### src/rtl/muldiv_sequencer_if.sv
// Handshake and result bundle between the control unit and the
// multi-cycle multiply/divide engine.
interface muldiv_sequencer_if #(
   parameter int WIDTH = 32
);
   logic             start;
   logic             op;
   logic [WIDTH-1:0] A;
   logic [WIDTH-1:0] B;
   logic             busy;
   logic             done;
   logic [WIDTH-1:0] hi;
   logic [WIDTH-1:0] lo;
   logic             div_zero;

   modport master (
      output start, op, A, B,
      input  busy, done, hi, lo, div_zero
   );

   modport slave (
      input  start, op, A, B,
      output busy, done, hi, lo, div_zero
   );
endinterface

### src/rtl/muldiv_sequencer.sv
// Signed radix-2 Booth multiply and restoring divide, one
// iteration per clock, results presented on hi/lo.
module muldiv_sequencer #(
   parameter int WIDTH = 32
) (
   input  logic            clock,
   input  logic            clear_n,
   muldiv_sequencer_if.slave bus
);
   localparam int CW = $clog2(WIDTH);

   typedef enum logic [2:0] {
      IDLE, PREP, ITER, FIXUP, DONE
   } state_t;

   state_t state, nxt;

   logic             op_q;
   logic [WIDTH-1:0] a_q, b_q;
   logic [CW-1:0]    cnt;
   logic [WIDTH:0]   acc;
   logic [WIDTH-1:0] mq;
   logic [WIDTH:0]   md;
   logic             aux;
   logic             sign_q, sign_r;
   logic [WIDTH-1:0] hi_r, lo_r;
   logic             dz_r;

   logic             zdiv;
   logic [WIDTH:0]   amag, bmag;
   logic [WIDTH:0]   bsum;
   logic [WIDTH:0]   rsh, rnew;
   logic             ge;

   // Operand magnitudes and single-step Booth/divide arithmetic.
   always_comb begin
      zdiv = op_q && (b_q == '0);
      amag = a_q[WIDTH-1] ? (~{1'b1, a_q} + 1'b1) : {1'b0, a_q};
      bmag = b_q[WIDTH-1] ? (~{1'b1, b_q} + 1'b1) : {1'b0, b_q};
      unique case ({mq[0], aux})
         2'b01:   bsum = acc + md;
         2'b10:   bsum = acc - md;
         default: bsum = acc;
      endcase
      rsh  = {acc[WIDTH-1:0], mq[WIDTH-1]};
      ge   = (rsh >= md);
      rnew = ge ? (rsh - md) : rsh;
   end

   // State register.
   always_ff @(posedge clock or negedge clear_n) begin
      if (!clear_n) state <= IDLE;
      else          state <= nxt;
   end

   // Next state and handshake outputs.
   always_comb begin
      nxt      = state;
      bus.busy = 1'b0;
      bus.done = 1'b0;
      unique case (state)
         IDLE:  if (bus.start) nxt = PREP;
         PREP: begin
            bus.busy = 1'b1;
            // Divide by zero skips the iterations entirely.
            nxt = zdiv ? FIXUP : ITER;
         end
         ITER: begin
            bus.busy = 1'b1;
            if (cnt == CW'(WIDTH - 1)) nxt = FIXUP;
         end
         FIXUP: begin
            bus.busy = 1'b1;
            nxt      = DONE;
         end
         DONE: begin
            bus.done = 1'b1;
            nxt      = IDLE;
         end
         default: nxt = IDLE;
      endcase
   end

   // Operand latch, iteration datapath and result registers.
   always_ff @(posedge clock or negedge clear_n) begin
      if (!clear_n) begin
         op_q   <= 1'b0;
         a_q    <= '0;
         b_q    <= '0;
         cnt    <= '0;
         acc    <= '0;
         mq     <= '0;
         md     <= '0;
         aux    <= 1'b0;
         sign_q <= 1'b0;
         sign_r <= 1'b0;
         hi_r   <= '0;
         lo_r   <= '0;
         dz_r   <= 1'b0;
      end else begin
         unique case (state)
            IDLE: begin
               if (bus.start) begin
                  op_q <= bus.op;
                  a_q  <= bus.A;
                  b_q  <= bus.B;
                  dz_r <= 1'b0;
               end
            end
            PREP: begin
               cnt <= '0;
               acc <= '0;
               aux <= 1'b0;
               if (!op_q) begin
                  mq <= b_q;
                  md <= {a_q[WIDTH-1], a_q};
               end else begin
                  sign_q <= a_q[WIDTH-1] ^ b_q[WIDTH-1];
                  sign_r <= a_q[WIDTH-1];
                  mq     <= amag[WIDTH-1:0];
                  md     <= bmag;
               end
            end
            ITER: begin
               cnt <= cnt + CW'(1);
               if (!op_q) begin
                  {acc, mq, aux} <= {bsum[WIDTH], bsum, mq};
               end else begin
                  acc <= rnew;
                  mq  <= {mq[WIDTH-2:0], ge};
               end
            end
            FIXUP: begin
               if (zdiv) begin
                  hi_r <= a_q;
                  lo_r <= '1;
                  dz_r <= 1'b1;
               end else if (!op_q) begin
                  hi_r <= acc[WIDTH-1:0];
                  lo_r <= mq;
               end else begin
                  lo_r <= sign_q ? -mq : mq;
                  hi_r <= sign_r ? -acc[WIDTH-1:0] : acc[WIDTH-1:0];
               end
            end
            default: ;
         endcase
      end
   end

   assign bus.hi       = hi_r;
   assign bus.lo       = lo_r;
   assign bus.div_zero = dz_r;

endmodule

### src/flat_wrapper.sv
// flat-port wrapper written by rule: the top's interface ports become plain ports
module muldiv_sequencer_flat 
#(
   parameter int WIDTH = 32
)
  (clock, clear_n, bus_start, bus_op, bus_A, bus_B, bus_busy, bus_done, bus_hi, bus_lo, bus_div_zero);
  muldiv_sequencer_if #(.WIDTH(WIDTH)) bus_i ();
  input  logic clock;
  input  logic clear_n;
  input wire logic [$bits(bus_i.start)-1:0] bus_start;
  input wire logic [$bits(bus_i.op)-1:0] bus_op;
  input wire logic [$bits(bus_i.A)-1:0] bus_A;
  input wire logic [$bits(bus_i.B)-1:0] bus_B;
  output wire logic [$bits(bus_i.busy)-1:0] bus_busy;
  output wire logic [$bits(bus_i.done)-1:0] bus_done;
  output wire logic [$bits(bus_i.hi)-1:0] bus_hi;
  output wire logic [$bits(bus_i.lo)-1:0] bus_lo;
  output wire logic [$bits(bus_i.div_zero)-1:0] bus_div_zero;
  assign bus_i.start = bus_start;
  assign bus_i.op = bus_op;
  assign bus_i.A = bus_A;
  assign bus_i.B = bus_B;
  assign bus_busy = bus_i.busy;
  assign bus_done = bus_i.done;
  assign bus_hi = bus_i.hi;
  assign bus_lo = bus_i.lo;
  assign bus_div_zero = bus_i.div_zero;
  muldiv_sequencer #(.WIDTH(WIDTH)) u_core (.clock(clock), .clear_n(clear_n), .bus(bus_i));
endmodule
### config.mk
export PLATFORM = asap7
export DESIGN_NAME = muldiv_sequencer_flat
export DESIGN_NICKNAME = d
export VERILOG_FILES = /design/src/rtl/muldiv_sequencer_if.sv /design/src/rtl/muldiv_sequencer.sv /design/src/flat_wrapper.sv
export SDC_FILE = /design/constraint.sdc
export NUM_CORES = 1
export LEC_CHECK = 0
export BUFFER_PORTS_ARGS = -buffer_cell BUFx2_ASAP7_75t_R
export CAP_MARGIN = 15
export CORE_AREA = 1 1 26.9 27.1
export CORNER = TC
export DETAILED_ROUTE_END_ITERATION = 10
export DIE_AREA = 0 0 27.9 28.1
export GPL_TIMING_DRIVEN = 0
export PLACE_DENSITY = 0.79
export SKIP_CTS_REPAIR_TIMING = 1
export SYNTH_ARGS = -nofsm -noshare
export SYNTH_HDL_FRONTEND = slang
export SYNTH_SLANG_ARGS = --single-unit
### constraint.sdc
# times in ps, capacitances in fF
create_clock -name clock -period 1570 [get_ports clock]
set_input_delay 235.5 -clock clock [delete_from_list [all_inputs] [get_ports clock]]
set_output_delay 235.5 -clock clock [all_outputs]
set_load 1 [all_outputs]
==> results of run 1 <==
## cell usage in the layout, fill, tap and decap left out, types with 21 or more instances in the layout
cell type,instances
BUFx2,319
AO21x1,299
DFFASRHQNx1,239
TIEHIx1,239
XNOR2x2,213
INVx1,211
AND2x2,140
NOR2x1,140
NAND2x1,122
AND3x1,110
OR3x1,90
OA211x2,88
AOI21x1,79
OA21x2,72
OAI21x1,58
AND4x1,50
XOR2x2,46
AO221x1,43
MAJx2,33
OR2x2,28
AO222x2,24
OR4x1,23
AO32x1,21
## metrics by stage
step | utilization, % | cells | hold WS [ps]
floorplan | - | 2712 | 55.2
global placement | 51.6 | 3087 | 57.4
detailed placement | 51.8 | 3089 | 57.0
CTS | 52.7 | 3115 | 56.9
global route | 52.7 | 3115 | 58.8
finish | 52.7 | 3115 | 56.9
## power breakdown
group	switching [W]	internal [W]
Clock	0.0000717	0.0000689
Sequential	0.0000916	0.000301
Combinational	0.000772	0.000725
## metal layers
layer  GRT usage (%)  vias to the layer above
M1                 -                     9171
M2              30.9                    14600
M3              27.9                     2552
M4              3.53                      294
M5              3.69                        8
M6            0.0239                        2
M7             0.156                        -
## worst max-delay path, cell delays in order (launching register included)
cell and delay, ps:
DFFASRHQNx1 95, INVx1 26, BUFx2 39, BUFx2 42, BUFx2 47, AO21x1 31, XNOR2x2 39, FAx1 37
INVx1 25, FAx1 46, AO31x2 33, AO22x1 25, AO21x1 25, AO221x1 35, AO22x1 40, OA21x2 30
BUFx4f 23, NOR3x1 15, OR5x1 53, XNOR2x1 25, AO222x2 43
## state kept, by name (all words and copies together) (netlist names)
| signal | count |
|---|---|
| u_core.op_q | 1 |
| u_core.md | 33 |
| u_core.cnt | 5 |
| u_core.sign_q | 1 |
| u_core.acc | 33 |
| u_core.bus.hi | 32 |
| u_core.bus.div_zero | 1 |
| u_core.bus.lo | 32 |
| u_core.mq | 32 |
| u_core.a_q | 32 |
| u_core.aux | 1 |
| u_core.sign_r | 1 |
| u_core.b_q | 32 |
| u_core.state | 3 |
## synth_stat cells (15+ instances only)
library cell	number	area share [%]
AND5x1	15	0.55
MAJx2	33	1.4
DFFASRHQNx1	239	28
AO222x2	24	1.3
OAI21x1	58	2.1
OR4x1	23	0.74
AO21x1	299	8.2
XNOR2x2	213	11
OA21x2	72	2.3
BUFx2	185	4.2
XOR2x2	46	2.3
AND3x1	110	3.0
NOR2x1	140	3.8
NAND2x1	122	3.3
INVx1	211	2.9
AO221x1	43	2.0
AOI21x1	79	2.9
OA211x2	88	3.2
OR3x1	90	2.5
AND4x1	50	1.6
AND2x2	140	3.8
OR2x2	28	0.77
AO32x1	21	0.77
## logic make-up (layout without fill, tap and decap cells)
| family | after synthesis | in the layout | synth area share [%] |
|---|---|---|---|
| compound gates | 764 | 764 | 27.0 |
| xor+xnor | 262 | 262 | 13.2 |
| fa+ha+maj | 37 | 37 | 1.61 |
| buf+inv | 417 | 579 | 7.80 |
| flops | 239 | 239 | 28.4 |
| other cells | 1 | 239 | 0.0137 |
| simple gates | 754 | 754 | 22.0 |
## layout make-up
| type | instances | area, um^2 | area share [%] |
|---|---|---|---|
| Multi-Input combinational cell | 1817 | 203 | 57.5 |
| Sequential cell | 239 | 90.6 | 25.6 |
| Buffer | 206 | 15.6 | 4.43 |
| Timing Repair Buffer | 136 | 10.7 | 3.04 |
| Tie cell | 239 | 10.5 | 2.96 |
| Inverter | 211 | 9.23 | 2.61 |
| Tap cell | 241 | 7.03 | 1.99 |
| Clock buffer | 18 | 4.86 | 1.37 |
| Clock inverter | 8 | 1.56 | 0.441 |
## path summary, 6_finish.rpt
check | from | endpoint | slack [ps] | depth (start not counted)
max | u_core.mq[0]$_DFFE_PN0P_ | u_core.acc[22]$_DFFE_PN0P_ | 781 | 20
min | u_core.bus.lo[30]$_DFFE_PN0P_ | u_core.bus.lo[30]$_DFFE_PN0P_ | 57 | 1
max reg2reg | u_core.mq[0]$_DFFE_PN0P_ | u_core.acc[22]$_DFFE_PN0P_ | 781 | 20
min reg2reg | u_core.bus.lo[30]$_DFFE_PN0P_ | u_core.bus.lo[30]$_DFFE_PN0P_ | 57 | 1
max in group asynchronous | clear_n | u_core.bus.hi[9]$_DFFE_PN0P_ | 1282 | 2
min in group asynchronous | clear_n | u_core.bus.lo[23]$_DFFE_PN0P_ | 150 | 1
==> impl_results.md, run 1 <==
* Starting Density at 47.6%
* Cell variety after synth at 51
* Period minus WS final at 789 ps
* Gate Count Post-Synth at 2474
* Total GRT Usage at 13.5%
* Pwr Total at 0.00203 W
* Setup-failing EPs final at 0
* DP HPWL at 7.26 mm
* Crit Path Class: flip-flop to flip-flop
* Iteration-0 DRC Markers at 676
* Max Used Layer: M7
* Fin nets at 2937
* N_diodes at 0
* Clock sink total at 239
* Row cnt at 96
* Synthesized area per cell at 0.129 um^2
* Area growth, synth to finish at 10.8%
* Vias per inst at 8.54
* DRC violations left at 0
* YS warnings at 1
* Primary FF master, synth: DFFASRHQNx1
* IO buf count at 134
* Total CTS buffers at 15
* Layout cell share with drive strength beyond 1 at 36.8%
* GP Congestion at 0.675
* Syn Std Cell Area at 319 um^2
* Slew margin rel. at 28.9%
* DIE AREA at 784 um^2
* CTS max path bufs at 3
* Leakage at 257 nW
* Largest net degree at the start of global routing at 100
* Worst skew pair latency at 91 ps
* RSZ-0062 raised after global routing: no
* M2 Wirelength at 2.88 mm
* Final worst setup slack at 781 ps
* Pins Over Slew Limit at 0
* Cell area after placement at 347 um^2
* Power Density at 5740 mW/mm^2
* Clock Skews at 10.2 ps
* Hold Path Class: flip-flop to flip-flop
* CTS tree: built
* Root Driver: BUFx8
* M4 routed WL at 1.36 mm
* Synth async-reset ratio at 100%
* H-tree levels at 1
* M3 WL at 4.45 mm
* Worst setup EP type: flip-flop
* Final hold vios at 0
* Pre-CTS setup slack at 798 ps
* Period utilization at 50.3%
* Core area at 670 um^2
* Routed vias at 26600
* Worst vdd ir at 0.00160 V
* Max FO, Critical Path at 10
* WL per Instance at 2.93 um
* Crit path launch type: flip-flop
* Cell area after layout at 353 um^2
* Critical Path AT at 870 ps
* Max_cap viols at 0
* Clock transition at the registers of the reported paths at 18 ps
* Io pins at 135
* Setup TNS at 0 ps
* First-pass GRT wire length at 13.4 mm
* Pre-antenna DRT Iters at 4
* Die height at 28.1 um
* ANT nets after route at 0
* Status: complete, no violations
* Layout fillers at 3371
* Total wire length at 9.13 mm
* Die extent in x at 27.9 um
* Tightest Pin Transition at 228 ps
* Register area share after synthesis at 28.4%
* GRT overflow at 0
* Worst EP required at 1651 ps
* Flops & latches, synth at 239
* FMAX at 1.27 GHz
* Vias in the first global route at 23000
(Power assumes the default switching activity.)
==> run 2, diff against run 1 <==
ABC_AREA = 1   (was not set)
CORE_AREA = 1 1 27.6 27.8   (was 1 1 26.9 27.1)
DIE_AREA = 0 0 28.6 28.8   (was 0 0 27.9 28.1)
PLACE_DENSITY = 0.81   (was 0.79)
clock period = 708 ps   (was 1570 ps; I/O delays follow)
==> impl_results.md, run 2 <==
* Biggest regs: u_core.acc x33, u_core.md x33
* Setup TNS at 0 ps
* Routed vias at 27700
* Flops & latches, synth at 239
* Commonest cells post-synth: 380 x AO21x1, 330 x INVx1, 251 x NAND2x1
* Iteration-0 DRC Markers at 648
* Largest area contributor in the netlist: DFFASRHQNx1
* Combinational group share of total power at 74.9%
* WL per Instance at 2.81 um
* Vias per inst at 8.03
* Clock sink total at 239
* Setup-failing EPs final at 0
* Tightest Pin Transition at 256 ps
* Critical Path AT at 733 ps
* Root Driver: BUFx8
* Period utilization at 94.5%
* Clock Skews at 9.83 ps
* Worst setup EP type: flip-flop
* Commonest cells after routing, fill and taps aside: 380 x AO21x1, 330 x INVx1, 302 x BUFx2, 251 x NAND2x1, 244 x NOR2x1
* Row cnt at 98
* Hold Path Class: primary input to asynchronous set/reset pin
* Cell variety after synth at 40
* Largest net degree at the start of global routing at 87
* Die extent in x at 28.6 um
* Switching Fraction at 51.3%
* Register area share after synthesis at 27.0%
* Worst EP required at 773 ps
* Most common cell in the netlist: AO21x1
* Worst vdd ir at 0.00392 V
* Period minus WS final at 669 ps
* Synthesized area per cell at 0.120 um^2
* Clock Power Share at 6.9%
* IO buf count at 134
* Crit Path Class: flip-flop to flip-flop
* Max FO, Critical Path at 10
* M3 WL at 4.52 mm
* N_diodes at 0
* FMAX at 1.50 GHz
* M4 routed WL at 1.77 mm
* YS warnings at 1
* ANT nets after route at 0
* Max incr delay on CP at 72 ps
* CTS tree: built
* Pins Over Slew Limit at 0
* GRT overflow at 0
* Crit path launch type: flip-flop
* RSZ-0062 raised after global routing: no
* Vias in the first global route at 23600
* Cell area after placement at 364 um^2
* Total CTS buffers at 15
* Worst path buffer plus inverter count at 6
* Slew margin rel. at 20.1%
* Max_cap viols at 0
* Primary FF master, synth: DFFASRHQNx1
* GP Congestion at 0.668
* Io pins at 135
* H-tree levels at 1
* Synth top area cells: DFFASRHQNx1 27%, AO21x1 9.9%, OAI21x1 7.7%
* Core area at 703 um^2
* Kind of cell adding the most delay to the critical path: compound AO/OA/AOI/OAI gates
* DP HPWL at 7.94 mm
* Post-synth top area share at 27.0%
* Power Density at 12200 mW/mm^2
* Pwr Total at 0.00451 W
* Cell area after layout at 370 um^2
* Synth async-reset ratio at 100%
* Total wire length at 9.70 mm
* First-pass GRT wire length at 14.0 mm
* Starting Density at 47.7%
* Syn Std Cell Area at 335 um^2
* Status: complete, no violations
* Total GRT Usage at 13.7%
* Fin nets at 3270
* Internal at 0.00219 W
* CTS max path bufs at 3
* DRC violations left at 0
* Critical Path Slowest Stage Cell: DFFASRHQNx1
* Most used cell, CP: OAI21x1
* DIE AREA at 824 um^2
* Clock transition at the registers of the reported paths at 17 ps
* Leading cell type in the layout, fill and taps excluded: AO21x1
* Util after Layout at 52.6%
* Reg-to-reg startpoint: u_core.mq[0]$_DFFE_PN0P_
* CP Cell Sequence: INVx2, NAND2x2, BUFx3, BUFx3, NAND2x1, XOR2x2, FAx1, INVx1, FAx1, INVx1, OAI21x1, AOI21x1, AOI21x1, OAI21x1, AOI21x1, OAI21x1, INVx1, OAI21x1, XOR2x1, AO21x1, NAND2x1
* Switch Pwr at 0.00232 W
* Flop pwr share at 18.2%
* Gate Count Post-Synth at 2805
* Die height at 28.8 um
* Final hold vios at 0
* M2 Wirelength at 3.08 mm
* Layout cell share with drive strength beyond 1 at 24.8%
* Pre-antenna DRT Iters at 4
* Crit path launch: u_core.mq[0]$_DFFE_PN0P_
* Worst skew pair latency at 90 ps
* Area growth, synth to finish at 10.2%
* Leakage at 267 nW
[run 2: power by group through the flow]
stage	combinational [W]	clock [W]	sequential, W
6_report	0.00338	0.000311	0.000819
5_1_grt	0.00348	0.000322	0.000827
4_1_cts	0.00332	0.000311	0.000815
3_5_place_dp	0.00332	0	0.000824
3_3_place_gp	0.00329	0	0.000824
2_1_floorplan	0.00284	0	0.000782
[run 2: path summary, 6_finish.rpt]
| kind | slack, ps | endpoint | depth (start not counted) |
|---|---|---|---|
| min in group clock | 39 | u_core.a_q[8]$_DFFE_PN0P_ | 2 |
| max in group asynchronous | 528 | u_core.md[12]$_DFFE_PN0P_ | 2 |
| max reg2reg | 39 | u_core.acc[24]$_DFFE_PN0P_ | 21 |
| max | 39 | u_core.acc[24]$_DFFE_PN0P_ | 21 |
| min reg2reg | 57 | u_core.bus.lo[7]$_DFFE_PN0P_ | 1 |
| min | 27 | u_core.bus.lo[7]$_DFFE_PN0P_ | 1 |
[run 2: cells by family after synthesis]
kind of cell / after synthesis / synth area share, %
compound gates: 971 / 30.6
xor+xnor: 177 / 8.48
fa+ha+maj: 9 / 0.439
buf+inv: 527 / 8.68
flops: 239 / 27.0
other cells: 1 / 0.0130
simple gates: 881 / 24.8
[run 2: cell type report]
class                           count  area, um^2
Buffer                            187        14.1
Clock buffer                       19        5.00
Clock inverter                      7       0.773
Fill cell                        3760         333
Inverter                          340        15.0
Multi-Input combinational cell   2038         216
Sequential cell                   239        90.6
Tap cell                          246        7.17
Tie cell                          239        10.5
Timing Repair Buffer              138        10.9
[run 2: layer usage]
| metal | vias to the layer above | part of all wire, % | global-route usage [%] |
|---|---|---|---|
| M1 | 9845 | - | - |
| M2 | 15000 | 32 | 31.7 |
| M3 | 2539 | 47 | 27.1 |
| M4 | 286 | 18 | 5.64 |
| M5 | 22 | 3.1 | 2.51 |
| M6 | 2 | 0.26 | 0 |
| M7 | - | 0.021 | 0 |
[run 2: worst reg2reg max path, stage by stage, from the launching register on]
cell and delay (ps):
DFFASRHQNx1 72, INVx2 33, NAND2x2 30, BUFx3 45, BUFx3 42, NAND2x1 24
XOR2x2 32, FAx1 43, INVx1 28, FAx1 30, INVx1 20, OAI21x1 15
AOI21x1 23, AOI21x1 33, OAI21x1 28, AOI21x1 24, OAI21x1 24, INVx1 18
OAI21x1 14, XOR2x1 27, AO21x1 28, NAND2x1 14
[run 2: metrics by stage]
step / std cells / setup slack, ps / hold slack (ps)
final: 3453 / 39.3 / 27.0
after global routing: 3453 / 24.3 / 26.5
after CTS: 3451 / 18.3 / 30.2
after detailed placement: 3425 / 18.6 / 56.5
after global placement: 3423 / 32.2 / 56.8
after floorplan: 3043 / 138 / 54.7
==> run 3, diff against run 2 <==
CTS_BUF_LIST = BUFx8_ASAP7_75t_R BUFx16f_ASAP7_75t_R   (was not set)
CTS_CLUSTER_DIAMETER = 8   (was not set)
PLACE_DENSITY = 0.69   (was 0.81)
==> impl_results.md, run 3 (synthesis gave the netlist of run 2 again) <==
* Io pins at 135
* Min Hold Slack at 28.4 ps
* Min-delay src: bus_B[7]
* Clock sink total at 239
* Worst reg-to-reg path cell count at 21
* M3 WL at 4.82 mm
* Crit Path Class: flip-flop to flip-flop
* N_diodes at 0
* Clock transition at the registers of the reported paths at 19 ps
* Clock Skews at 12.6 ps
* Vias per inst at 8.10
* Routed vias at 28100
* DP HPWL at 8.41 mm
* RSZ-0062 raised after global routing: no
* Layout cell share with drive strength beyond 1 at 25.3%
* Util after Layout at 53.7%
* IO buf count at 134
* Placed Cells at 3426
* Total wire length at 10.3 mm
* Worst skew pair latency at 101 ps
* Worst EP required at 784 ps
* FMAX at 1.49 GHz
* Commonest cells after routing, fill and taps aside: 380 x AO21x1, 330 x INVx1, 301 x BUFx2, 251 x NAND2x1, 244 x NOR2x1
* DIE AREA at 824 um^2
* Die extent in x at 28.6 um
* Pins Over Slew Limit at 0
* Die height at 28.8 um
* First-pass GRT wire length at 14.7 mm
* Area growth, synth to finish at 12.5%
* Leading cell type in the layout, fill and taps excluded: AO21x1
* Reg-to-reg startpoint: u_core.mq[0]$_DFFE_PN0P_
* Period utilization at 94.6%
* Setup-failing EPs final at 0
* Max FO, Critical Path at 10
* WHS Endpoint: u_core.b_q[7]$_DFFE_PN0P_
* M4 routed WL at 1.59 mm
* H-tree levels at 1
* Crit path launch type: flip-flop
* Fin nets at 3281
* ANT nets after route at 0
* Leakage at 275 nW
* Biggest regs: u_core.acc x33, u_core.md x33
* Final hold vios at 0
* Worst vdd ir at 0.00448 V
* R2R Path End: u_core.acc[24]$_DFFE_PN0P_
* CTS max path bufs at 3
* Root Driver: BUFx8
* Status: complete, no violations
* Largest net degree at the start of global routing at 97
* Power Density at 12500 mW/mm^2
* Pwr Total at 0.00471 W
* Core area at 703 um^2
* Vias in the first global route at 24300
* Hold Path Class: primary input to flip-flop
* Iteration-0 DRC Markers at 640
* Tightest Pin Transition at 203 ps
* Post-Layout Cell Count at 3474
* GP Congestion at 0.676
* CTS tree: built
* Total GRT Usage at 14.4%
* Setup TNS at 0 ps
* Period minus WS final at 670 ps
* WL per Instance at 2.96 um
* Max_cap viols at 0
* Hold Path Depth at 2
* Worst setup EP type: flip-flop
* M2 Wirelength at 3.53 mm
* Register-to-register setup slack at 38 ps
* Slew margin rel. at 36.5%
* Row cnt at 98
* DRC violations left at 0
* Pre-antenna DRT Iters at 7
* GRT overflow at 0
* Critical Path AT at 746 ps
* Starting Density at 47.7%
* Total CTS buffers at 25
==> run 3: metal layers <==
metal  share of wire, %  GRT usage (%)
M7                0.088          0.115
M6                0.097          0.141
M5                  3.1           2.60
M4                   15           5.10
M3                   47           28.8
M2                   34           34.0
==> run 3: layout make-up <==
cell class	instances	area, um^2
plain buffers	187	14.1
clock buffers	26	7.76
clock inverters	20	5.15
fillers	3715	326
inverters	340	15.0
multi-input cells	2038	216
flip-flops and latches	239	90.6
well taps	246	7.17
tie cells	239	10.5
repair buffers	139	11.4
==> run 3: worst max-delay path: stages (launching register included) <==
cell,delay (ps)
DFFASRHQNx1,68
INVx2,29
NAND2x2,35
BUFx3,44
BUFx3,43
NAND2x1,17
XOR2x2,33
FAx1,43
INVx1,27
FAx1,30
INVx1,21
OAI21x1,15
AOI21x1,24
AOI21x1,33
OAI21x1,25
AOI21x1,24
OAI21x1,24
INVx1,17
OAI21x1,13
XOR2x1,27
AO21x1,28
NAND2x1,13
==> run 3: stage by stage <==
stage,instance area [um^2],setup WS [ps]
after floorplan,346,138
after global placement,363,24.7
after detailed placement,364,11.8
after CTS,377,13.7
after global routing,377,23.1
final,377,38.2
==> run 3: worst max-delay path by stage <==
stage / startpoint / to / slack [ps]
2_1_floorplan: u_core.mq[0]$_DFFE_PN0P_ / u_core.acc[24]$_DFFE_PN0P_ / 138
3_3_place_gp: u_core.mq[0]$_DFFE_PN0P_ / u_core.acc[24]$_DFFE_PN0P_ / 25
3_5_place_dp: u_core.mq[0]$_DFFE_PN0P_ / u_core.acc[24]$_DFFE_PN0P_ / 12
4_1_cts: u_core.mq[0]$_DFFE_PN0P_ / u_core.acc[24]$_DFFE_PN0P_ / 14
5_1_grt: u_core.mq[0]$_DFFE_PN0P_ / u_core.acc[24]$_DFFE_PN0P_ / 23
6_report: u_core.mq[0]$_DFFE_PN0P_ / u_core.acc[24]$_DFFE_PN0P_ / 38
==> run 3: report_power, final <==
group          leakage, nW  internal, W  switching, W
sequential            39.8     0.000636      0.000184
clock                 16.5     0.000261      0.000228
combinational          219      0.00141       0.00200
